===== src/rtl/axis_fb_pkg.sv =====
// Shared definitions for the multi-frame AXI-Stream buffer.
//   - writer FSM state encoding
//   - default parameter values
//   - width helpers (index/slot/count widths derived with $clog2)
package axis_fb_pkg;

    typedef enum logic [1:0] {
        W_SOF     = 2'd0,
        W_BODY    = 2'd1,
        W_DISCARD = 2'd2,
        W_DROP    = 2'd3
    } wr_state_e;

    localparam int DEF_DATA_WIDTH  = 32;
    localparam int DEF_TID_WIDTH   = 8;
    localparam int DEF_FRAME_DEPTH = 16;
    localparam int DEF_NUM_FRAMES  = 4;

    // Width of an index into n entries; never narrower than one bit.
    function automatic int idx_width(input int n);
        return (n < 2) ? 1 : $clog2(n);
    endfunction

    // Width of a counter that must reach n inclusive.
    function automatic int cnt_width(input int n);
        return $clog2(n + 1);
    endfunction

endpackage


===== src/rtl/axis_fb_frame_mem.sv =====
// Frame slot storage: NUM_FRAMES x FRAME_DEPTH entries of {tlast, tid, data}
// plus one truncated flag per slot.
//   aclk                      clock
//   wr_en_i / wr_slot_i / wr_idx_i / wr_data_i / wr_tid_i / wr_last_i
//                             synchronous beat write port
//   flag_we_i / flag_i        synchronous write of the slot truncated flag
//   rd_slot_i / rd_idx_i      asynchronous read address
//   rd_data_o / rd_tid_o / rd_last_o / rd_flag_o   read data
// Contents are intentionally not reset.
module axis_fb_frame_mem
    import axis_fb_pkg::*;
#(
    parameter int DATA_WIDTH  = DEF_DATA_WIDTH,
    parameter int TID_WIDTH   = DEF_TID_WIDTH,
    parameter int FRAME_DEPTH = DEF_FRAME_DEPTH,
    parameter int NUM_FRAMES  = DEF_NUM_FRAMES,
    parameter int IDX_W       = idx_width(FRAME_DEPTH),
    parameter int SLOT_W      = idx_width(NUM_FRAMES)
) (
    input  logic                  aclk,
    input  logic                  wr_en_i,
    input  logic [SLOT_W-1:0]     wr_slot_i,
    input  logic [IDX_W-1:0]      wr_idx_i,
    input  logic [DATA_WIDTH-1:0] wr_data_i,
    input  logic [TID_WIDTH-1:0]  wr_tid_i,
    input  logic                  wr_last_i,
    input  logic                  flag_we_i,
    input  logic                  flag_i,
    input  logic [SLOT_W-1:0]     rd_slot_i,
    input  logic [IDX_W-1:0]      rd_idx_i,
    output logic [DATA_WIDTH-1:0] rd_data_o,
    output logic [TID_WIDTH-1:0]  rd_tid_o,
    output logic                  rd_last_o,
    output logic                  rd_flag_o
);

    logic [DATA_WIDTH-1:0] data_q [NUM_FRAMES][FRAME_DEPTH];
    logic [TID_WIDTH-1:0]  tid_q  [NUM_FRAMES][FRAME_DEPTH];
    logic                  last_q [NUM_FRAMES][FRAME_DEPTH];
    logic                  flag_q [NUM_FRAMES];

    always_ff @(posedge aclk) begin
        if (wr_en_i) begin
            data_q[wr_slot_i][wr_idx_i] <= wr_data_i;
            tid_q[wr_slot_i][wr_idx_i]  <= wr_tid_i;
            last_q[wr_slot_i][wr_idx_i] <= wr_last_i;
        end
        if (flag_we_i) begin
            flag_q[wr_slot_i] <= flag_i;
        end
    end

    assign rd_data_o = data_q[rd_slot_i][rd_idx_i];
    assign rd_tid_o  = tid_q[rd_slot_i][rd_idx_i];
    assign rd_last_o = last_q[rd_slot_i][rd_idx_i];
    assign rd_flag_o = flag_q[rd_slot_i];

endmodule


===== src/rtl/axis_multi_frame_buffer.sv =====
// Store-and-forward AXI-Stream buffer holding up to NUM_FRAMES whole frames
// of up to FRAME_DEPTH beats in a ring of slots. A frame is visible on the
// master side only once its tlast beat has been written.
//   aclk, aresetn            clock, synchronous active-low reset
//   s_axis_*                 slave stream (tdata, tvalid, tready, tlast, tid)
//   m_axis_*                 master stream (tdata, tvalid, tready, tlast, tid,
//                            tuser = truncated flag on the tlast beat)
//   frame_count              committed frames currently held
//   drop_pulse / trunc_pulse high during the tlast handshake of a dropped /
//                            truncated frame
//
// Writer states:
//   state     | meaning
//   W_SOF     | waiting for the first beat of a frame
//   W_BODY    | storing beats into the current slot
//   W_DISCARD | slot full, discarding until tlast (which overwrites the last entry)
//   W_DROP    | frame arrived while full (drop mode), discarding until tlast
module axis_multi_frame_buffer
    import axis_fb_pkg::*;
#(
    parameter int DATA_WIDTH     = DEF_DATA_WIDTH,
    parameter int TID_WIDTH      = DEF_TID_WIDTH,
    parameter int FRAME_DEPTH    = DEF_FRAME_DEPTH,
    parameter int NUM_FRAMES     = DEF_NUM_FRAMES,
    parameter bit DROP_WHEN_FULL = 1'b0
) (
    input  logic                              aclk,
    input  logic                              aresetn,
    input  logic [DATA_WIDTH-1:0]             s_axis_tdata,
    input  logic                              s_axis_tvalid,
    output logic                              s_axis_tready,
    input  logic                              s_axis_tlast,
    input  logic [TID_WIDTH-1:0]              s_axis_tid,
    output logic [DATA_WIDTH-1:0]             m_axis_tdata,
    output logic                              m_axis_tvalid,
    input  logic                              m_axis_tready,
    output logic                              m_axis_tlast,
    output logic [TID_WIDTH-1:0]              m_axis_tid,
    output logic                              m_axis_tuser,
    output logic [$clog2(NUM_FRAMES+1)-1:0]   frame_count,
    output logic                              drop_pulse,
    output logic                              trunc_pulse
);

    localparam int IDX_W  = idx_width(FRAME_DEPTH);
    localparam int SLOT_W = idx_width(NUM_FRAMES);
    localparam int CNT_W  = cnt_width(NUM_FRAMES);
    localparam logic [IDX_W-1:0] LAST_IDX = IDX_W'(FRAME_DEPTH - 1);
    localparam logic [CNT_W-1:0] FULL_CNT = CNT_W'(NUM_FRAMES);

    wr_state_e          state_q, state_d;
    logic [SLOT_W-1:0]  wr_slot_q, wr_slot_d;
    logic [SLOT_W-1:0]  rd_slot_q, rd_slot_d;
    logic [IDX_W-1:0]   w_idx_q, w_idx_d;
    logic [IDX_W-1:0]   r_idx_q, r_idx_d;
    logic [CNT_W-1:0]   count_q, count_d;

    logic               full;
    logic               s_hs;
    logic               m_hs;
    logic               commit;
    logic               release_slot;
    logic               mem_we;
    logic [IDX_W-1:0]   mem_idx;
    logic               mem_last;
    logic               trunc_flag;
    logic               rd_last;
    logic               rd_flag;

    assign full = (count_q == FULL_CNT);

    // The in-progress frame never needs a free-slot check mid-frame: count_q
    // holds committed frames only, so a frame started below full keeps its slot.
    assign s_axis_tready = aresetn && (DROP_WHEN_FULL || !full || (state_q == W_DROP));
    assign s_hs          = s_axis_tvalid && s_axis_tready;

    always_comb begin
        state_d     = state_q;
        w_idx_d     = w_idx_q;
        wr_slot_d   = wr_slot_q;
        mem_we      = 1'b0;
        mem_idx     = w_idx_q;
        mem_last    = s_axis_tlast;
        commit      = 1'b0;
        trunc_flag  = 1'b0;
        drop_pulse  = 1'b0;
        trunc_pulse = 1'b0;

        unique case (state_q)
            W_SOF: begin
                if (s_hs) begin
                    if (DROP_WHEN_FULL && full) begin
                        // Drop is decided here only; a single-beat frame ends at once.
                        if (s_axis_tlast) begin
                            drop_pulse = 1'b1;
                        end else begin
                            state_d = W_DROP;
                        end
                    end else begin
                        mem_we  = 1'b1;
                        mem_idx = '0;
                        if (s_axis_tlast) begin
                            commit = 1'b1;
                        end else begin
                            state_d = W_BODY;
                            w_idx_d = IDX_W'(1);
                        end
                    end
                end
            end
            W_BODY: begin
                if (s_hs) begin
                    mem_we = 1'b1;
                    if (s_axis_tlast) begin
                        commit  = 1'b1;
                        state_d = W_SOF;
                        w_idx_d = '0;
                    end else if (w_idx_q == LAST_IDX) begin
                        state_d = W_DISCARD;
                    end else begin
                        w_idx_d = w_idx_q + IDX_W'(1);
                    end
                end
            end
            W_DISCARD: begin
                if (s_hs && s_axis_tlast) begin
                    mem_we      = 1'b1;
                    mem_idx     = LAST_IDX;
                    mem_last    = 1'b1;
                    trunc_flag  = 1'b1;
                    trunc_pulse = 1'b1;
                    commit      = 1'b1;
                    state_d     = W_SOF;
                    w_idx_d     = '0;
                end
            end
            W_DROP: begin
                if (s_hs && s_axis_tlast) begin
                    drop_pulse = 1'b1;
                    state_d    = W_SOF;
                end
            end
            default: state_d = W_SOF;
        endcase

        if (commit) begin
            wr_slot_d = wr_slot_q + SLOT_W'(1);
        end
    end

    assign m_axis_tvalid = (count_q != '0);
    assign m_hs          = m_axis_tvalid && m_axis_tready;
    assign release_slot  = m_hs && rd_last;

    always_comb begin
        r_idx_d   = r_idx_q;
        rd_slot_d = rd_slot_q;
        if (m_hs) begin
            if (rd_last) begin
                r_idx_d   = '0;
                rd_slot_d = rd_slot_q + SLOT_W'(1);
            end else begin
                r_idx_d = r_idx_q + IDX_W'(1);
            end
        end
    end

    always_comb begin
        unique case ({commit, release_slot})
            2'b10:   count_d = count_q + CNT_W'(1);
            2'b01:   count_d = count_q - CNT_W'(1);
            default: count_d = count_q;
        endcase
    end

    always_ff @(posedge aclk) begin
        if (!aresetn) begin
            state_q   <= W_SOF;
            wr_slot_q <= '0;
            rd_slot_q <= '0;
            w_idx_q   <= '0;
            r_idx_q   <= '0;
            count_q   <= '0;
        end else begin
            state_q   <= state_d;
            wr_slot_q <= wr_slot_d;
            rd_slot_q <= rd_slot_d;
            w_idx_q   <= w_idx_d;
            r_idx_q   <= r_idx_d;
            count_q   <= count_d;
        end
    end

    axis_fb_frame_mem #(
        .DATA_WIDTH  (DATA_WIDTH),
        .TID_WIDTH   (TID_WIDTH),
        .FRAME_DEPTH (FRAME_DEPTH),
        .NUM_FRAMES  (NUM_FRAMES),
        .IDX_W       (IDX_W),
        .SLOT_W      (SLOT_W)
    ) u_mem (
        .aclk      (aclk),
        .wr_en_i   (mem_we),
        .wr_slot_i (wr_slot_q),
        .wr_idx_i  (mem_idx),
        .wr_data_i (s_axis_tdata),
        .wr_tid_i  (s_axis_tid),
        .wr_last_i (mem_last),
        .flag_we_i (commit),
        .flag_i    (trunc_flag),
        .rd_slot_i (rd_slot_q),
        .rd_idx_i  (r_idx_q),
        .rd_data_o (m_axis_tdata),
        .rd_tid_o  (m_axis_tid),
        .rd_last_o (rd_last),
        .rd_flag_o (rd_flag)
    );

    assign m_axis_tlast = rd_last;
    assign m_axis_tuser = rd_last && rd_flag;
    assign frame_count  = count_q;

endmodule

===== config.mk =====
export PLATFORM = asap7
export DESIGN_NAME = axis_multi_frame_buffer
export DESIGN_NICKNAME = d
export VERILOG_FILES = /design/src/rtl/axis_fb_pkg.sv /design/src/rtl/axis_fb_frame_mem.sv /design/src/rtl/axis_multi_frame_buffer.sv
export SDC_FILE = /design/constraint.sdc
export NUM_CORES = 2
export LEC_CHECK = 0
export BUFFER_PORTS_ARGS = -buffer_cell BUFx2_ASAP7_75t_R
export CELL_PAD_IN_SITES_DETAIL_PLACEMENT = 0
export CELL_PAD_IN_SITES_GLOBAL_PLACEMENT = 1
export CORE_ASPECT_RATIO = 1.25
export CORE_MARGIN = 0.5
export CORE_UTILIZATION = 35
export CORNER = BC
export CTS_CLUSTER_DIAMETER = 15
export DETAILED_ROUTE_END_ITERATION = 10
export GPL_TIMING_DRIVEN = 0
export PLACE_DENSITY_LB_ADDON = 0.12
export SYNTH_ARGS = -nofsm -noshare
export SYNTH_HDL_FRONTEND = slang
export SYNTH_SLANG_ARGS = --single-unit
export TNS_END_PERCENT = 100

===== constraint.sdc =====
# times in ps, capacitances in fF
create_clock -name aclk -period 410 [get_ports aclk]
set_input_delay 123 -clock aclk [delete_from_list [all_inputs] [get_ports aclk]]
set_output_delay 123 -clock aclk [all_outputs]
set_load 5 [all_outputs]

==> metrics.cfg <==
[global_routing]
grt_max_degree=26
grt_pass1_vias=118000
gr-total-overflow=0
grt_pass1_wl_mm=136
grtUsageTotal=0.246

[timing]
hold_ws_ps=36.3
worstMarginPinSlew_ps=189
fin_crit_sh=1.51
clock_skew_ps=11.3
maxSlewHeadroom=0.409
hold_violations=0
setup_violations=43
final_max_slew_viol_count=0
layout_setup_ws_ps=-209
clock.fmax_mhz=1620
rsz0062_at_grt=yes
fin_crit_ps=619

[critical_path]
required_ps=287
criticalPathCategory=flop to output pin
critPathMaxFanout=10
crit_slowest_cell=OA211x2
reg2reg_depth=12
critical_path.startpoint_type=flop
crit_family=compound AO/OA/AOI/OAI gates
crit_chain=BUFx6f > INVx2 > BUFx6f > BUFx3 > BUFx3 > OA211x2 > AO21x1 > AO32x1 > AO221x1 > OA21x2 > BUFx6f
worstReg2RegEnd=u_mem.data_q[3][68]$_DFFE_PP_
reg2reg_slack_ps=-0.6
reg2reg_from=frame_count[0]$_SDFFE_PN0P_
path_buf_inv=6
path_common_cell=BUFx6f
cp_slowest_stage_delay_ps=60
endpoint_kind=output pin
cp_data_arrival_time_ps=496

[die]
io_pins=94
die_h_microns=81.8
row_count=299
dieArea_sq_um=5370
core-area_sq_um=5210
die-width_microns=65.6
initial_core_util=0.351

[yosys]
ys_ff_latch=2647
synth.most_common_cell=NAND2x1
yosys-top-cells-count=3068 x NAND2x1, 2647 x DFFHQNx1, 2238 x OA21x2
yosysWarnings=1
ys_seq_area_frac=0.422
ys_types=43
syn_nets=14400
ys.flop_type=DFFHQNx1
synth_area_leader_cell=DFFHQNx1
synth-async-reset-ratio=0
yosys-top-cells-area=DFFHQNx1 42%, NAND2x1 15%, OA21x2 12%, OA211x2 7.0%, BUFx2 4.7%
avgSynthCellArea_sq_um=0.127
mappedNetlistArea_sq_um=1830
synth_cells=14400
synth_top_area_frac=0.422

[placed_design]
hpwl_mm=81.3
place_inst=15300
gp_congestion=0.752
io_buffers=52

[power_and_ir_drop]
p_sw_mw=7.48
p_leak_nw=1610
p_sw_frac=0.294
p_clk_frac=0.386
power-per-cell-area_nw_per_um2=12700
pwr-share-comb=0.211
power_frac_seq=0.403
peakVddDrop_v=0.00579
intPower_mw=17.9
total_power_mw=25.4

[detailed_routing]
viasPerCell=10.6
drt_first_iter_violations=4198
drc=0
ant_nets=0
num_vias=167000
routed_wl_mm=117
dr.pass1.iters=8
wire_per_inst_microns=7.40

[cts]
cts_tree=built
cts_max_path_buffers=4
insertion_delay_ps=112
ctsHoldBuffers=0
cts_buffers=148
ctsRootBufferMaster=BUFx16f
cts_htree_levels=4
cts.reportedPaths.clkPinSlew_ps=14
numClockSinks=2647

[min_path]
whs_path_depth=1
hold_class=flop to flop
whs_endpoint=u_mem.flag_q[1]$_DFFE_PP_
min_from=u_mem.flag_q[1]$_DFFE_PP_

[final_layout]
multiInputGateArea_sq_um=889
fin_cells=15800
drive_gt1_frac=0.379
diodes=0
syn_to_final_growth_pct=9.24
fillers=26100
seqCellArea_sq_um=772
layout.nets=14800

[outcome]
violations=setup timing
status=finished with violations

[job]
max_cap_viol_count=0

-- through the flow --
stage                     cell area [sq um]  setup WS [ps]   util  TNS [ps]
after floorplan                        1830           5.91      -         0
after detailed placement               1860           -196  0.356   -127830
after global routing                   2000           -200  0.383     -7825
after global placement                 1860           -198  0.356   -129158
after CTS                              1970           -201  0.378     -8203
final                                  2000           -209  0.383     -7897
-- area by class of cell --
type / count / area share
Buffer: 1422 / 0.0755
Timing Repair Buffer: 252 / 0.0149
Inverter: 1065 / 0.0234
Clock buffer: 225 / 0.0395
Multi-Input combinational cell: 9223 / 0.445
Sequential cell: 2647 / 0.386
Tap cell: 899 / 0.0131
Clock inverter: 36 / 0.00202
-- cells in the final DEF, fill, tap and decap left out, types with 8 or more instances in the layout --
cell and instances:
AND2x2 148, AND3x1 155, AO21x1 924, AO21x2 13, AO221x1 72, AO32x1 16, BUFx12 20, BUFx12f 199
BUFx16f 17, BUFx2 859, BUFx24 149, BUFx3 406, BUFx4f 89, BUFx6f 146, DFFHQNx1 2646, INVx1 1059
INVx3 20, NAND2x1 3061, NAND2x2 8, NOR2x1 637, NOR3x2 10, OA211x2 1097, OA21x2 2238, OAI21x1 215
OR2x2 147, OR3x1 359, OR4x1 74
-- routing by layer --
| layer | track usage | vias up | wire length (microns) |
|---|---|---|---|
| M2 | 0.462 | 97300 | 35300 |
| M5 | 0.123 | 236 | 10000 |
| M3 | 0.468 | 17900 | 51300 |
| M6 | 0.000973 | 31 | 279 |
| M1 | - | 48100 | - |
| M7 | 0.00113 | - | 170 |
| M4 | 0.162 | 3286 | 19600 |
-- what timing repair did --
item / in CTS / in global routing
setup buffers: 86 / 100
resized for setup: 772 / 353
endpoints found under the setup margin: 46 / 138
cloned: 3 / 11
pin swaps: 82 / 110
-- kinds of logic after synthesis --
logic type	Yosys count	synth area share
AND/OR/NAND/NOR	4614	0.222
buffers and inverters	2491	0.0924
AO/OA/AOI/OAI	4603	0.263
flip-flops	2647	0.422
XOR/XNOR	6	0.000526
-- state kept, by name, summed over array words and instances, names as in the netlist, named ones only --
| name | count |
|---|---|
| u_mem.data_q | 2048 |
| u_mem.tid_q | 512 |
| u_mem.last_q | 64 |
| r_idx_q | 4 |
| u_mem.flag_q | 4 |
| w_idx_q | 4 |
| frame_count | 3 |
| rd_slot_q | 2 |
| state_q | 2 |
| wr_slot_q | 2 |
-- how the worst max path moves through the flow --
stage                  endpoint  cells past startpoint
2_1_floorplan  m_axis_tdata[11]                     10
3_3_place_gp   m_axis_tdata[28]                     12
3_5_place_dp   m_axis_tdata[28]                     12
4_1_cts         m_axis_tdata[0]                     13
5_1_grt        m_axis_tdata[21]                     16
6_report        m_axis_tdata[9]                     11
-- worst reg2reg max path: stages, from the launching register on --
cell      delay (ps)
DFFHQNx1          38
BUFx6f            15
OA211x2           30
AOI211x1          14
BUFx6f            19
NAND2x1           14
OR4x1             44
BUFx3             31
OR3x1             24
BUFx2             25
BUFx3             75
NAND2x1           49
OA21x2            18
-- power by group through the flow --
stage | clock network, mW | registers, mW | logic [mW]
2_1_floorplan | 0 | 10.6 | 2.83
3_3_place_gp | 0 | 10.6 | 4.59
3_5_place_dp | 0 | 10.6 | 4.58
4_1_cts | 9.65 | 10.3 | 4.88
5_1_grt | 9.92 | 10.3 | 5.24
6_report | 9.80 | 10.3 | 5.37
Note: power is estimated with default switching activity, not from simulation.
